`src/rtl/mod_param_fetch_pkg.sv`:
```
// Shared types and default sizes for the parameter-fetch block and its datapath.
package mod_param_fetch_pkg;

  localparam int DEF_DW       = 16;
  localparam int DEF_AW       = 16;
  localparam int DEF_IN_DEPTH = 65536;

  typedef enum logic [1:0] {
    IDLE  = 2'd0,
    ISSUE = 2'd1,
    DRAIN = 2'd2,
    DONE  = 2'd3
  } fetch_state_e;

endpackage

```
`src/rtl/mod_param_fetch_n_pipe.sv`:
```
// Three-stage stall-able fetch datapath: S0 element address, S1 weight/index data,
// S2 input/weight pair. Optional bounds check enabled by PARAM_FETCH_BOUNDS_EN.
module mod_fetch_pipe
  import mod_param_fetch_pkg::*;
#(
  parameter int DW       = DEF_DW,
  parameter int AW       = DEF_AW,
  parameter int IN_DEPTH = DEF_IN_DEPTH
) (
  input  logic          clk_i,
  input  logic          rst_ni,
  input  logic          stall_i,
  input  logic          issue_vld_i,
  input  logic          issue_last_i,
  input  logic [AW-1:0] issue_idx_i,
  input  logic [AW-1:0] offset_i,
  input  logic [AW-1:0] index_offset_i,
  input  logic [AW-1:0] weight_offset_i,
  output logic [AW-1:0] weight_addr_o,
  output logic [AW-1:0] index_addr_o,
  input  logic [DW-1:0] weight_val_i,
  input  logic [DW-1:0] index_val_i,
  output logic [AW-1:0] input_addr_o,
  input  logic [DW-1:0] input_val_i,
  output logic [DW-1:0] out_val_o,
  output logic [DW-1:0] out_weight_o,
  output logic          out_valid_o,
  output logic          out_last_o,
  output logic          s1_last_o,
  output logic          oob_o
);

`ifdef PARAM_FETCH_BOUNDS_EN
  localparam bit BOUNDS_EN = 1'b1;
`else
  localparam bit BOUNDS_EN = 1'b0;
`endif

  localparam logic [AW:0] DEPTH_LIM = (AW+1)'(IN_DEPTH);

  logic          s0_vld_q, s0_last_q;
  logic [AW-1:0] s0_idx_q;
  logic          s1_vld_q, s1_last_q;
  logic [DW-1:0] s1_w_q, s1_ix_q;
  logic          s2_vld_q, s2_last_q;
  logic [DW-1:0] s2_val_q, s2_w_q;

  logic [AW-1:0] ix_aw;
  logic [AW:0]   in_sum;
  logic          oob;
  logic [DW-1:0] in_sel;

  assign weight_addr_o = s0_idx_q + weight_offset_i;
  assign index_addr_o  = s0_idx_q + index_offset_i;

  assign ix_aw        = AW'(s1_ix_q);
  assign input_addr_o = ix_aw + offset_i;

  // Out-of-range test uses one extra bit so a wrapping sum still counts as out of range.
  assign in_sum = {1'b0, ix_aw} + {1'b0, offset_i};
  assign oob    = BOUNDS_EN && s1_vld_q && (in_sum >= DEPTH_LIM);
  assign in_sel = oob ? '0 : input_val_i;
  assign oob_o  = oob;

  assign s1_last_o    = s1_vld_q & s1_last_q;
  assign out_val_o    = s2_val_q;
  assign out_weight_o = s2_w_q;
  assign out_valid_o  = s2_vld_q;
  assign out_last_o   = s2_last_q;

  always_ff @(posedge clk_i or negedge rst_ni) begin
    if (!rst_ni) begin
      s0_vld_q  <= 1'b0;
      s0_last_q <= 1'b0;
      s0_idx_q  <= '0;
      s1_vld_q  <= 1'b0;
      s1_last_q <= 1'b0;
      s1_w_q    <= '0;
      s1_ix_q   <= '0;
      s2_vld_q  <= 1'b0;
      s2_last_q <= 1'b0;
      s2_val_q  <= '0;
      s2_w_q    <= '0;
    end else if (!stall_i) begin
      // S0: element address
      s0_vld_q  <= issue_vld_i;
      s0_last_q <= issue_vld_i & issue_last_i;
      s0_idx_q  <= issue_idx_i;
      // S1: weight and index read data
      s1_vld_q  <= s0_vld_q;
      s1_last_q <= s0_last_q;
      s1_w_q    <= weight_val_i;
      s1_ix_q   <= index_val_i;
      // S2: output pair
      s2_vld_q  <= s1_vld_q;
      s2_last_q <= s1_last_q;
      s2_val_q  <= in_sel;
      s2_w_q    <= s1_w_q;
    end
  end

endmodule

```
`src/rtl/mod_param_fetch_n.sv`:
```
// Parameter-fetch controller: FSM and element counter driving the fetch datapath.
// Optional bounds checking enabled by defining PARAM_FETCH_BOUNDS_EN.
module mod_param_fetch_n
  import mod_param_fetch_pkg::*;
#(
  parameter int DW       = DEF_DW,
  parameter int AW       = DEF_AW,
  parameter int IN_DEPTH = DEF_IN_DEPTH
) (
  input  logic          clk,
  input  logic          rst,
  input  logic          start,
  input  logic [AW-1:0] num_adds,
  input  logic [AW-1:0] offset,
  input  logic [AW-1:0] index_offset,
  input  logic [AW-1:0] weight_offset,
  input  logic          stall,
  output logic [AW-1:0] weight_addr,
  output logic [AW-1:0] index_addr,
  input  logic [DW-1:0] weight_val,
  input  logic [DW-1:0] index_val,
  output logic [AW-1:0] input_addr,
  input  logic [DW-1:0] input_val,
  output logic [DW-1:0] out_val,
  output logic [DW-1:0] out_weight,
  output logic          out_valid,
  output logic          out_last,
  output logic          busy,
  output logic          done,
  output logic          err
);

  localparam logic [AW-1:0] ONE = AW'(1);

  fetch_state_e  state_q, state_d;
  logic [AW-1:0] i_q, i_d;
  logic [AW-1:0] n_q, n_d;
  logic [AW-1:0] off_q, off_d;
  logic [AW-1:0] ioff_q, ioff_d;
  logic [AW-1:0] woff_q, woff_d;
  logic          err_q, err_d;

  logic          iss_vld, iss_last;
  logic [AW-1:0] iss_idx;
  logic          s1_last, oob;

  // The accepting start edge issues element 0, so the counter leaves IDLE at 1.
  always_comb begin
    state_d  = state_q;
    i_d      = i_q;
    n_d      = n_q;
    off_d    = off_q;
    ioff_d   = ioff_q;
    woff_d   = woff_q;
    err_d    = err_q | oob;
    iss_vld  = 1'b0;
    iss_last = 1'b0;
    iss_idx  = i_q;
    unique case (state_q)
      IDLE: begin
        if (start) begin
          n_d    = num_adds;
          off_d  = offset;
          ioff_d = index_offset;
          woff_d = weight_offset;
          i_d    = '0;
          err_d  = 1'b0;
          if (num_adds == '0) begin
            state_d = DONE;
          end else begin
            iss_vld  = 1'b1;
            iss_idx  = '0;
            iss_last = (num_adds == ONE);
            i_d      = ONE;
            state_d  = (num_adds == ONE) ? DRAIN : ISSUE;
          end
        end
      end
      ISSUE: begin
        iss_vld  = 1'b1;
        iss_last = (i_q == n_q - ONE);
        i_d      = i_q + ONE;
        if (iss_last) state_d = DRAIN;
      end
      DRAIN: begin
        if (s1_last) state_d = DONE;
      end
      DONE: begin
        state_d = IDLE;
      end
      default: begin
        state_d = IDLE;
      end
    endcase
  end

  always_ff @(posedge clk or negedge rst) begin
    if (!rst) begin
      state_q <= IDLE;
      i_q     <= '0;
      n_q     <= '0;
      off_q   <= '0;
      ioff_q  <= '0;
      woff_q  <= '0;
      err_q   <= 1'b0;
    end else if (!stall) begin
      state_q <= state_d;
      i_q     <= i_d;
      n_q     <= n_d;
      off_q   <= off_d;
      ioff_q  <= ioff_d;
      woff_q  <= woff_d;
      err_q   <= err_d;
    end
  end

  assign busy = (state_q != IDLE);
  assign done = (state_q == DONE);
  assign err  = err_q;

  mod_fetch_pipe #(
    .DW       (DW),
    .AW       (AW),
    .IN_DEPTH (IN_DEPTH)
  ) u_pipe (
    .clk_i           (clk),
    .rst_ni          (rst),
    .stall_i         (stall),
    .issue_vld_i     (iss_vld),
    .issue_last_i    (iss_last),
    .issue_idx_i     (iss_idx),
    .offset_i        (off_q),
    .index_offset_i  (ioff_q),
    .weight_offset_i (woff_q),
    .weight_addr_o   (weight_addr),
    .index_addr_o    (index_addr),
    .weight_val_i    (weight_val),
    .index_val_i     (index_val),
    .input_addr_o    (input_addr),
    .input_val_i     (input_val),
    .out_val_o       (out_val),
    .out_weight_o    (out_weight),
    .out_valid_o     (out_valid),
    .out_last_o      (out_last),
    .s1_last_o       (s1_last),
    .oob_o           (oob)
  );

endmodule

```
`config.mk`:
```
export PLATFORM = asap7
export DESIGN_NAME = mod_param_fetch_n
export DESIGN_NICKNAME = d
export VERILOG_FILES = /design/src/rtl/mod_param_fetch_pkg.sv /design/src/rtl/mod_param_fetch_n_pipe.sv /design/src/rtl/mod_param_fetch_n.sv
export SDC_FILE = /design/constraint.sdc
export NUM_CORES = 1
export LEC_CHECK = 0
export BUFFER_PORTS_ARGS = -buffer_cell BUFx4_ASAP7_75t_R
export CORE_AREA = 1 1 18.4 18.6
export CORNER = BC
export DETAILED_ROUTE_END_ITERATION = 7
export DIE_AREA = 0 0 19.4 19.6
export GPL_ROUTABILITY_DRIVEN = 0
export GPL_TIMING_DRIVEN = 0
export HOLD_SLACK_MARGIN = 6.0
export PLACE_DENSITY = 0.78
export SYNTH_ARGS = -nofsm -noshare
export SYNTH_HDL_FRONTEND = slang
export SYNTH_HIERARCHICAL = 1
export SYNTH_MINIMUM_KEEP_SIZE = 0
export SYNTH_SLANG_ARGS = --single-unit
```
`constraint.sdc`:
```
# times in ps, capacitances in fF
create_clock -name clk -period 259 [get_ports clk]
set_input_delay 51.8 -clock clk [delete_from_list [all_inputs] [get_ports clk]]
set_output_delay 51.8 -clock clk [all_outputs]
set_load 5 [all_outputs]
```
## Word-level counts from Yosys, hierarchy flattened

Cells that the tools add are included.

- Input bits: 116
- ROM bits: 0
- Register bits after elaboration: 169
- Logic and storage cells: 61
- Latch bits: 0
- Memories kept: 0
- Output and inout bits: 85
- Bits in writable memories: 0

- Order comparisons: 0
- Mux-type cells: 20
- Add/subtract/negate cells: 5
- Bitwise operators: 3
- Shift-type cells: 0
- Div/mod/pow operators: 0
- Equality and inequality tests: 8
- Reduce and logical (&&, ||, !) cells: 7
- Multiply operators: 0

Operators with widths:

| cell | count |
|---|---|
| 16-bit 2-to-1 mux | 4 |
| 16-bit adder | 3 |
| 16-bit one-hot mux with 2 select lines | 1 |
| 16-bit by 1-bit adder with 16-bit output, second input constant | 1 |
| 16-bit by 1-bit equality test with 1-bit output, second input constant | 1 |
| 16-bit equality test | 1 |
| 16-bit logical NOT | 1 |
| 16-bit by 1-bit subtractor with 16-bit output, second input constant | 1 |
| 2-bit 2-to-1 mux | 5 |
| 2-bit one-hot mux with 4 select lines | 1 |
| 1-bit 2-to-1 mux | 7 |
| 2-bit inequality test, second input constant | 3 |
| 3-bit AND reduction | 2 |
| 2-bit equality test, second input constant | 2 |
| 1-bit one-hot mux with 2 select lines | 2 |
| 4-bit AND reduction | 1 |
| 2-bit nonzero test | 2 |
| 1-bit bitwise AND | 2 |
| 2-bit by 1-bit equality test with 1-bit output, second input constant | 1 |
| 2-bit logical NOT | 1 |
| 1-bit inverter | 1 |

## Logic depth before layout (Yosys ltp)

Gate-level depths: netlist (run 1).

- Word-level depth: 5
- Gate-level depth with buffers: 10
- Gate-level depth less buffers: 9

## Cells and area by module

The synthesis (run 1) kept the hierarchy.

By module, submodules not included:

| module | cells each | seq. area each (um^2) | area an instance (um^2) | instances |
|---|---|---|---|---|
| mod_fetch_pipe | 655 | 32.601 | 89.011 | 1 |
| mod_param_fetch_n | 467 | 31.464 | 65.275 | 1 |

## Least setup slack after synthesis (run 1)

No wires, ideal clock.

- Kind: reg-to-output
- Start point: register u_pipe.s0_idx_q[0]
- End point: output port weight_addr[14]
- Cell stages (with the launch flop): 10
- Setup slack: -29.8 ps
- Required time: 207.2 ps
- Path buffers: 0
- Arrival time: 237.0 ps
- Path through: DFFASRHQNx1 INVx1 AND2x2 FAx1 MAJx2 OA221x2 OA31x2 OA21x2 OA21x2 XNOR2x1

- Longest elaborated chain between the ends: 1

Ends and longest elaborated chain:

| element | RTL line | text |
|---|---|---|
| from (decl) | mod_param_fetch_n_pipe.sv:42 | `logic [AW-1:0] s0_idx_q;` |
| from (signal assigned) | mod_param_fetch_n_pipe.sv:88 | `s0_idx_q <= issue_idx_i;` |
| 16-bit adder | mod_param_fetch_n_pipe.sv:53 | `assign weight_addr_o = s0_idx_q + weight_offset_i;` |
| to (decl) | mod_param_fetch_n.sv:18 | `output logic [AW-1:0] weight_addr,` |

No other way between the ends.

## Worst setup path after layout (run 1)

- Start point: register u_pipe.s0_idx_q[0]
- End point: output port weight_addr[12]

The elaborated chain is that of the path after synthesis.

==> impl_metrics.json, run 1 <==
{
  "run_status": "finished, violations left",
  "failed_checks": "negative setup slack",
  "sequentialPowerShare_pct": 29.7,
  "dpl_worst_slack_ps": -56.62,
  "timing.critical_path.mode_cell": "OA21x2_ASAP7_75t_R",
  "worstPathRequired_ps": 207,
  "max-clock-path-buffers": 2,
  "worst_hold_path_type": "input port to asynchronous set/reset pin",
  "rsz_0062_raised_after_global_routing": "yes",
  "pwr_density_cell_nw_per_um2": 15140,
  "core_area_sq_um": 299.5,
  "cp_data_arrival_time_ps": 304,
  "cp_cell_sequence": "INVx2 > AND2x4 > FAx1 > MAJx2 > OA221x2 > OA31x2 > OA21x2 > OA21x2 > XNOR2x1 > BUFx6f",
  "syn_avg_cell_area_sq_um": 0.1375,
  "antenna_cells": 0,
  "postLayoutCellArea_sq_um": 207.8,
  "layout.area.seq_sq_um": 64.06,
  "reg2reg_to": "u_pipe/s0_last_q",
  "rr_startpoint": "n_q[4]",
  "power.clock.fraction_pct": 28.2,
  "numCtsBuffers": 17,
  "final_hold_viol_count": 0,
  "synthToLayoutAreaGrowth_pct": 34.69,
  "worstSkewPairLatency_ps": 66,
  "die_height_microns": 19.60,
  "n_fill_cell": 1437,
  "pin_count_of_the_biggest_net_entering_global_routing": 170,
  "start_kind": "flip-flop",
  "cell_area_placed_sq_um": 185.6,
  "worstPathBufferInverterCount": 2,
  "ant_nets": 0,
  "reg2reg_setup_slack_ps": 4,
  "timing.critical_path.fanout_max": 3,
  "clock_tree.root_cell": "BUFx4_ASAP7_75t_R",
  "pleak_nw": 128.2,
  "drt-wirelength-per-cell_microns": 1.958,
  "dp.final_hpwl_mm": 2.543,
  "design.die.area_sq_um": 380.2,
  "global_route.overflow_total": 0,
  "htreeDepth": 4,
  "portion_of_the_clock_cycle_consumed_by_the_worst_path_in_the_final_layout_pct": 137.3,
  "flops_latches_synth": 169,
  "synthFlopType": "DFFASRHQNx1_ASAP7_75t_R",
  "timing.critical_path.to_type": "output pin",
  "combinationalPowerShare_pct": 42.1,
  "max_slew.worst_pin.slew_ps": 124.0,
  "die-width_microns": 19.40,
  "synth_cells": 1122,
  "vias": 11979,
  "firstDrtPassIters": 4,
  "tritoncts": "done",
  "reg2reg_depth": 10,
  "critical_path.top_delay_family": "compound AO/OA/AOI/OAI gates",
  "setup_tns_ps": -2714,
  "yosysSeqAreaShare_pct": 41.52,
  "setup_viol_count_final": 42,
  "detailed_router_s_first_iteration_violation_count": 248,
  "finalCriticalPeriod_ps": 355.7,
  "via_per_inst": 6.681,
  "area_contributors_post_synth": "DFFASRHQNx1_ASAP7_75t_R (42%), AO21x1_ASAP7_75t_R (8.2%), XNOR2x2_ASAP7_75t_R (7.0%)",
  "multi_input_area_sq_um": 79.04,
  "std_cell_rows": 64,
  "gr-usage-all-layers_pct": 11.07,
  "finalWorstSetupSlack_ps": -96.69,
  "maxCapViolCount": 0,
  "critPathLaunch": "u_pipe/s0_idx_q[0]",
  "peakVddDrop_v": 0.006607,
  "worst_path_largest_cell_delay_ps": 49,
  "report.final.slew_viol_count": 0,
  "synthesis.area_sq_um": 154.3,
  "path_class": "flip-flop to output pin",
  "number_of_warnings_printed_during_yosys_synthesis": 33,
  "timing.fmax_mhz": 2811,
  "path_clk_slew_ps": 15,
  "floorplan.io_pins": 201,
  "port-buffer-count": 199,
  "post_route_cells_drive_above_1_share_pct": 46.01,
  "critical_path.slowest_cell": "DFFASRHQNx1_ASAP7_75t_R",
  "start_util_pct": 51.51,
  "switchingPower_w": 0.001151,
  "grt_pass1_vias": 10998,
  "post-synth-top-area-cell": "DFFASRHQNx1_ASAP7_75t_R",
  "slew_headroom_pct": 61.26,
  "clkSinkCount": 169,
  "yosysUniqueCellTypes": 44,
  "final_net_count": 1771,
  "remaining_drc_errors": 0,
  "fraction_of_registers_with_async_set_or_reset_after_synthesis_pct": 100.0,
  "cell_internal_pwr_w": 0.001996,
  "netSwitchingFraction_pct": 36.58,
  "global_route_wire_length_before_repair_mm": 5.475,
  "synth_largest_type_area_fraction_pct": 41.52,
  "skew_ps": 4.687,
  "finalWirelength_mm": 3.511
}
worst max-delay path by stage:
stage	slack, ps	depth (start not counted)	end
2_1_floorplan	-26	9	weight_addr[12]
3_3_place_gp	-55	10	weight_addr[14]
3_5_place_dp	-57	10	weight_addr[12]
4_1_cts	-97	10	weight_addr[12]
5_1_grt	-105	10	weight_addr[12]
6_report	-97	10	weight_addr[12]
metal layers:
metal	vias up	track usage (%)	wire [microns]
M3	824	22.40	1734
M6	0	0	0
M2	6545	25.16	1262
M4	92	4.088	415
M5	0	2.526	98
M7	-	0	0
M1	4518	-	-
cells in the mapped netlist, types with 5 or more instances:
| cell type | count |
|---|---|
| AO22x1_ASAP7_75t_R | 6 |
| AO21x1_ASAP7_75t_R | 145 |
| AO32x1_ASAP7_75t_R | 6 |
| XOR2x2_ASAP7_75t_R | 31 |
| MAJx2_ASAP7_75t_R | 27 |
| DFFASRHQNx1_ASAP7_75t_R | 169 |
| AND2x2_ASAP7_75t_R | 101 |
| NAND2x1_ASAP7_75t_R | 54 |
| XNOR2x2_ASAP7_75t_R | 67 |
| AOI211x1_ASAP7_75t_R | 5 |
| AND3x1_ASAP7_75t_R | 80 |
| INVx1_ASAP7_75t_R | 164 |
| XNOR2x1_ASAP7_75t_R | 15 |
| OAI21x1_ASAP7_75t_R | 7 |
| OR3x1_ASAP7_75t_R | 12 |
| NOR2x1_ASAP7_75t_R | 51 |
| OA21x2_ASAP7_75t_R | 40 |
| OA211x2_ASAP7_75t_R | 18 |
| AND4x1_ASAP7_75t_R | 10 |
| BUFx2_ASAP7_75t_R | 51 |
| OR4x1_ASAP7_75t_R | 7 |
| OR2x2_ASAP7_75t_R | 10 |
placed cells by master, fill, tap and decap left out, types with 15 or more instances in the layout:
cell type | Yosys | final
INVx1_ASAP7_75t_R | 164 | 142
BUFx4_ASAP7_75t_R | 0 | 155
BUFx10_ASAP7_75t_R | 0 | 16
OA21x2_ASAP7_75t_R | 40 | 40
MAJx2_ASAP7_75t_R | 27 | 27
XOR2x2_ASAP7_75t_R | 31 | 31
TIEHIx1_ASAP7_75t_R | 2 | 169
AND2x2_ASAP7_75t_R | 101 | 98
AND3x1_ASAP7_75t_R | 80 | 79
BUFx6f_ASAP7_75t_R | 2 | 51
INVx2_ASAP7_75t_R | 1 | 22
NAND2x1_ASAP7_75t_R | 54 | 54
DFFASRHQNx1_ASAP7_75t_R | 169 | 169
XNOR2x1_ASAP7_75t_R | 15 | 15
BUFx3_ASAP7_75t_R | 0 | 79
XNOR2x2_ASAP7_75t_R | 67 | 67
OA211x2_ASAP7_75t_R | 18 | 18
AO21x1_ASAP7_75t_R | 145 | 145
BUFx2_ASAP7_75t_R | 51 | 111
NOR2x1_ASAP7_75t_R | 51 | 51
registers in the layout (all words and copies together) (netlist names), 2 cells and up:
signal / cells
state_q: 2
woff_q: 16
off_q: 16
u_pipe/s1_w_q: 16
n_q: 16
u_pipe/ix_aw: 16
u_pipe/s0_idx_q: 16
i_q: 16
u_pipe/out_weight_o: 16
ioff_q: 16
u_pipe/out_val_o: 16
per-stage QoR:
stage	utilization, %	hold WS (ps)	cells	total power [W]
detailed placement	61.97	39.53	1616	0.002095
floorplan	-	34.90	1289	0.001800
global placement	61.97	39.21	1616	0.002084
finish	69.38	6.391	1793	0.003147
CTS	68.05	10.66	1759	0.003095
global route	69.38	5.040	1793	0.003232
cell type report:
class                   count  area share [%]
plain buffers              54           2.028
clock buffers              17           1.621
clock inverters            15           1.740
inverters                 166           3.676
multi-input cells         730           38.03
flip-flops and latches    169           30.83
well taps                 128           1.796
tie cells                 170           3.578
repair buffers            344           16.70
power groups by stage:
stage	logic, W	clock network [W]	registers, W
floorplan	0.000852	0	0.000948
global placement	0.00112	0	0.000960
detailed placement	0.00113	0	0.000963
CTS	0.00126	0.000891	0.000941
global route	0.00137	0.000922	0.000939
finish	0.00133	0.000888	0.000934
kinds of logic after synthesis:
group | after synthesis | synth area share [%]
xor gates and xnor gates | 113 | 11.89
AOI/OAI and AO/OA | 250 | 16.78
and+or+nand+nor | 337 | 19.62
buffers and inverters | 220 | 7.409
adders and majority gates | 30 | 2.693
other | 3 | 0.08505
DFF | 169 | 41.52
what timing repair did:
action / 4_1_cts / 5_1_grt
pin swaps: 61 / 43
gates resized for setup: 109 / 17
setup buffers: 51 / 33
endpoints found under the hold margin: 60 / 16
gates cloned: 0 / 0
hold buffers: 60 / 2
endpoints found under the setup margin: 46 / 47
Note: power is estimated with default switching activity, not from simulation.
==> inputs of run 2 (changes only) <==
--- a/config.mk
+++ b/config.mk
@@ -19,3 +19,4 @@
 export SYNTH_HIERARCHICAL = 1
 export SYNTH_MINIMUM_KEEP_SIZE = 0
 export SYNTH_SLANG_ARGS = --single-unit
+export TNS_END_PERCENT = 20
==> run 2 against run 1 <==
Compared with the run above: the run still ends with negative setup slack unresolved; maximum frequency rose by 0.31%; critical path type unchanged; via count fell by 3.5%; wire length fell by 3.4%; utilization fell by 2.1 points; clock power rose by 2%; worst hold slack improved by 3.4 ps; largest power group unchanged; flip-flop and latch count did not move; non-clock buffer count fell by 55; combinational power fell by 8%.
==> impl_metrics.json, run 2 (same netlist as run 1, synthesis figures left out) <==
{
  "worstPathRequired_ps": 207,
  "report.final.slew_viol_count": 0,
  "die-width_microns": 19.40,
  "critPathLaunch": "u_pipe/s0_idx_q[0]",
  "vias": 11555,
  "finalWorstSetupSlack_ps": -95.61,
  "post_route_cells_drive_above_1_share_pct": 43.79,
  "start_util_pct": 51.51,
  "clock_tree.root_cell": "BUFx4_ASAP7_75t_R",
  "timing.critical_path.to_type": "output pin",
  "finalWirelength_mm": 3.391,
  "core_area_sq_um": 299.5,
  "ant_nets": 0,
  "dp.final_hpwl_mm": 2.529,
  "std_cell_rows": 64,
  "failed_checks": "negative setup slack",
  "layout.area.seq_sq_um": 64.06,
  "run_status": "finished, violations left",
  "grt_pass1_vias": 10821,
  "slew_headroom_pct": 61.52,
  "worst_hold_path_type": "input port to flip-flop",
  "rr_startpoint": "n_q[4]",
  "max_slew.worst_pin.slew_ps": 123.2,
  "gr-usage-all-layers_pct": 10.77,
  "htreeDepth": 4,
  "numCtsBuffers": 17,
  "via_per_inst": 6.648,
  "timing.fmax_mhz": 2820,
  "pwr_density_cell_nw_per_um2": 15240,
  "multi_input_area_sq_um": 78.79,
  "setup_viol_count_final": 43,
  "layout.cells.most_common_list": "DFFASRHQNx1_ASAP7_75t_R (169), TIEHIx1_ASAP7_75t_R (169), BUFx4_ASAP7_75t_R (166)",
  "pleak_nw": 122.3,
  "peakVddDrop_v": 0.006368,
  "detailed_router_s_first_iteration_violation_count": 369,
  "min_from": "num_adds[12]",
  "path_class": "flip-flop to output pin",
  "tritoncts": "done",
  "global_route_wire_length_before_repair_mm": 5.311,
  "rsz_0062_raised_after_global_routing": "yes",
  "drt-wirelength-per-cell_microns": 1.951,
  "antenna_cells": 0,
  "n_fill_cell": 1471,
  "portion_of_the_clock_cycle_consumed_by_the_worst_path_in_the_final_layout_pct": 136.9,
  "port-buffer-count": 199,
  "timing.critical_path.fanout_max": 3,
  "finalCriticalPeriod_ps": 354.6,
  "firstDrtPassIters": 3,
  "path_clk_slew_ps": 18,
  "skew_ps": 7.009,
  "final_hold_viol_count": 0,
  "global_route.overflow_total": 0,
  "remaining_drc_errors": 0,
  "totalPowerFinal_w": 0.003069,
  "clkSinkCount": 169,
  "floorplan.io_pins": 201,
  "pin_count_of_the_biggest_net_entering_global_routing": 170,
  "synthToLayoutAreaGrowth_pct": 30.55,
  "maxCapViolCount": 0,
  "worstSkewPairLatency_ps": 67,
  "start_kind": "flip-flop",
  "setup_tns_ps": -2754,
  "die_height_microns": 19.60,
  "cp_data_arrival_time_ps": 303,
  "final_net_count": 1716,
  "max-clock-path-buffers": 2,
  "design.die.area_sq_um": 380.2
}
-- run 2: changes by cell type in the layout (fill, tap and decap cells not counted), sizes merged --
| cell | delta |
|---|---|
| CKINVDC | -3 |
| BUF | -54 |
| INV | +2 |
-- run 2: layer usage --
metal  global-route usage [%]  vias to the layer above  wire (microns)
M6                          0                        0               0
M7                          0                        -               0
M4                      4.250                       95             390
M2                      24.27                     6310            1241
M5                      2.269                        0              89
M3                      21.86                      744            1669
M1                          -                     4406               -
-- run 2: path summary, 6_finish.rpt --
kind | to | slack [ps] | depth (start not counted)
setup / recovery | weight_addr[12] | -96 | 10
hold / removal | n_q[12] | 10 | 3
setup reg to reg | u_pipe/s0_last_q | -17 | 9
hold reg to reg | u_pipe/ix_aw[15] | 40 | 1
max in group asynchronous | woff_q[15] | 138 | 4
min in group asynchronous | u_pipe/ix_aw[10] | 16 | 3
-- run 2: through the flow --
| step | cells | setup slack [ps] | util (%) | hold slack (ps) | cell area (sq um) |
|---|---|---|---|---|---|
| floorplan | 1289 | -25.58 | - | 34.90 | 161.6 |
| global placement | 1616 | -55.63 | 61.97 | 39.36 | 185.6 |
| detailed placement | 1616 | -53.78 | 61.97 | 39.60 | 185.6 |
| CTS | 1723 | -101.6 | 66.54 | 7.473 | 199.3 |
| global route | 1738 | -104.6 | 67.25 | 6.877 | 201.4 |
| finish | 1738 | -95.61 | 67.25 | 9.775 | 201.4 |
-- run 2: critical path, cell delays in order, from the launching register on --
cell and delay, ps:
DFFASRHQNx1_ASAP7_75t_R 48, INVx2_ASAP7_75t_R 12, AND2x4_ASAP7_75t_R 15, FAx1_ASAP7_75t_R 17
MAJx2_ASAP7_75t_R 26, OA221x2_ASAP7_75t_R 26, OA31x2_ASAP7_75t_R 19, OA21x2_ASAP7_75t_R 21
OA21x2_ASAP7_75t_R 19, XNOR2x1_ASAP7_75t_R 17, BUFx6f_ASAP7_75t_R 16
-- run 2: final cells by class --
class | count | share of cell area, %
Clock inverter | 14 | 1.412
Clock buffer | 18 | 1.788
Sequential cell | 169 | 31.81
Tap cell | 128 | 1.853
Buffer | 54 | 2.063
Inverter | 166 | 3.764
Tie cell | 170 | 3.692
Timing Repair Buffer | 289 | 14.51
Multi-Input combinational cell | 730 | 39.12
-- run 2: timing repair --
item,4_1_cts,5_1_grt
resized for setup,76,16
pin swaps,30,23
setup endpoints to repair,46,47
hold buffers,60,3
setup buffers,15,10
endpoints found under the hold margin,60,34
-- run 2: power breakdown --
part | internal, W | switching [W]
clock network | 0.000443 | 0.000460
logic | 0.000659 | 0.000565
registers | 0.000848 | 0.0000940
==> inputs of run 3 (changes only) <==
--- a/config.mk
+++ b/config.mk
@@ -13,7 +13,8 @@
 export GPL_ROUTABILITY_DRIVEN = 0
 export GPL_TIMING_DRIVEN = 0
 export HOLD_SLACK_MARGIN = 6.0
-export PLACE_DENSITY = 0.78
+export PLACE_DENSITY_LB_ADDON = 0.12
+export SETUP_SLACK_MARGIN = 15.0
 export SYNTH_ARGS = -nofsm -noshare
 export SYNTH_HDL_FRONTEND = slang
 export SYNTH_HIERARCHICAL = 1
==> run 3 against run 2 <==
Compared with the run above: the run still ends with negative setup slack unresolved; global-route usage shrank 0.078 points; final area grew 0.20%; final cell count increased by 0.40%; combinational power about the same; via count fell by 0.67%; clock skew down 2.8 ps; setup slack better by 2.2 ps; flip-flop and latch count unchanged; clock-buffer cell count up 5; clock power grew 2%; register-to-register slack about the same.
==> impl_metrics.json, run 3 (same netlist as run 1, synthesis figures left out) <==
{
  "critical_path.top_delay_family": "compound AO/OA/AOI/OAI gates",
  "dpl_worst_slack_ps": -57.69,
  "start_kind": "flip-flop",
  "worst_path_largest_cell_delay_ps": 47,
  "std_cell_rows": 64,
  "cp_cell_sequence": "INVx2 > AND2x4 > FAx1 > MAJx2 > OA221x2 > OA31x2 > OA21x2 > OA21x2 > XNOR2x1 > BUFx6f",
  "clkSinkCount": 169,
  "worst_hold_path_type": "input port to asynchronous set/reset pin",
  "cell_area_placed_sq_um": 185.6,
  "numCtsBuffers": 17,
  "reg2reg_setup_slack_ps": -15,
  "worstSkewPairLatency_ps": 65,
  "worst_hold_slack_ps": 6.172,
  "slew_headroom_pct": 55.61,
  "htreeDepth": 4,
  "layout.cells.most_common_list": "DFFASRHQNx1_ASAP7_75t_R (169), TIEHIx1_ASAP7_75t_R (169), BUFx4_ASAP7_75t_R (159)",
  "dp.cells": 1616,
  "global_route_wire_length_before_repair_mm": 5.272,
  "drt-wirelength-per-cell_microns": 1.907,
  "finalWorstSetupSlack_ps": -93.39,
  "skew_ps": 4.196,
  "maxCapViolCount": 0,
  "max_slew.worst_pin.slew_ps": 142.0,
  "die_height_microns": 19.60,
  "final-instance-count-excl-fill": 1745,
  "tritoncts": "done",
  "finalWirelength_mm": 3.327,
  "post_route_cells_drive_above_1_share_pct": 43.85,
  "antenna_cells": 0,
  "postLayoutCellArea_sq_um": 201.8,
  "max-clock-path-buffers": 2,
  "core_area_sq_um": 299.5,
  "timing.critical_path.to_type": "output pin",
  "portion_of_the_clock_cycle_consumed_by_the_worst_path_in_the_final_layout_pct": 136.1,
  "die-width_microns": 19.40,
  "detailed_router_s_first_iteration_violation_count": 252,
  "setup_viol_count_final": 43,
  "failed_checks": "negative setup slack",
  "remaining_drc_errors": 0,
  "rsz_0062_raised_after_global_routing": "yes",
  "start_util_pct": 51.51,
  "timing.critical_path.mode_cell": "OA21x2_ASAP7_75t_R",
  "n_fill_cell": 1626,
  "report.final.slew_viol_count": 0,
  "totalPowerFinal_w": 0.003112,
  "timing.critical_path.fanout_max": 3,
  "pwr_density_cell_nw_per_um2": 15420,
  "final_net_count": 1723,
  "path_clk_slew_ps": 13,
  "worstPathRequired_ps": 207,
  "dp.final_hpwl_mm": 2.497,
  "gr-usage-all-layers_pct": 10.69,
  "grt_pass1_vias": 10750,
  "cp_data_arrival_time_ps": 301,
  "timing.fmax_mhz": 2838,
  "run_status": "finished, violations left",
  "port-buffer-count": 199,
  "finalCriticalPeriod_ps": 352.4,
  "worstPathBufferInverterCount": 2,
  "clock_tree.root_cell": "BUFx4_ASAP7_75t_R",
  "peakVddDrop_v": 0.006328,
  "pleak_nw": 123.4,
  "pin_count_of_the_biggest_net_entering_global_routing": 170,
  "global_route.overflow_total": 0,
  "via_per_inst": 6.578,
  "ant_nets": 0,
  "final_hold_viol_count": 0,
  "synthToLayoutAreaGrowth_pct": 30.82,
  "vias": 11478,
  "firstDrtPassIters": 4,
  "design.die.area_sq_um": 380.2,
  "floorplan.io_pins": 201,
  "critical_path.slowest_cell": "DFFASRHQNx1_ASAP7_75t_R",
  "path_class": "flip-flop to output pin"
}
## run 3: routing by layer
layer	global-route usage (%)	part of all wire [%]	wire length (microns)	up-vias
M7	0	0	0	-
M6	0	0	0	0
M5	3.296	3.9	129	0
M4	3.236	8.8	294	124
M3	21.35	49	1635	624
M2	24.51	38	1267	6311
M1	-	-	-	4419
## run 3: worst paths after layout
kind | from | to | cells after the start
max reg2reg | n_q[4] | u_pipe/s0_last_q | 9
min | rst | u_pipe/s1_w_q[10] | 2
max | u_pipe/s0_idx_q[0] | weight_addr[14] | 10
max in group asynchronous | rst | woff_q[4] | 3
min reg2reg | u_pipe/ix_aw[15] | u_pipe/ix_aw[15] | 1
min in group clk | offset[9] | off_q[9] | 3
## run 3: stage by stage
step	utilization [%]	setup TNS, ps
5_1_grt	67.38	-3118
2_1_floorplan	-	-144.7
3_3_place_gp	61.97	-752.7
3_5_place_dp	61.97	-767.5
4_1_cts	66.36	-2772
6_report	67.38	-2706
## run 3: layout make-up
| cell class | count | area, sq um | area share, % |
|---|---|---|---|
| Buffer | 54 | 4.170 | 2.066 |
| Sequential cell | 169 | 64.06 | 31.74 |
| Inverter | 166 | 7.538 | 3.735 |
| Tap cell | 128 | 3.732 | 1.849 |
| Multi-Input combinational cell | 730 | 78.79 | 39.04 |
| Tie cell | 170 | 7.436 | 3.684 |
| Timing Repair Buffer | 296 | 30.24 | 14.98 |
| Clock buffer | 23 | 4.549 | 2.254 |
| Clock inverter | 9 | 1.312 | 0.6501 |
## run 3: worst register-to-register path, stage by stage, from the launching register on
cell and delay, ps:
DFFASRHQNx1_ASAP7_75t_R 58, AND4x2_ASAP7_75t_R 40, AND4x1_ASAP7_75t_R 25, XNOR2x2_ASAP7_75t_R 21
OA21x2_ASAP7_75t_R 15, AND4x1_ASAP7_75t_R 28, AND4x1_ASAP7_75t_R 25, OA21x2_ASAP7_75t_R 17
AND3x1_ASAP7_75t_R 17, AO21x1_ASAP7_75t_R 12
## run 3: timing repair
action	in CTS	in global routing
setup buffers	14	19
cloned	0	0
resized for setup	80	25
setup endpoints to repair	48	51
hold endpoints to repair	60	11
pin swaps	31	38
hold buffers	60	2
## run 3: report_power, final
part | switching, W | internal, W | total (W)
clock network | 0.000405 | 0.000515 | 0.000920
logic | 0.000568 | 0.000681 | 0.00125
registers | 0.0000932 | 0.000849 | 0.000943
total | 0.00107 | 0.00205 | 0.00311
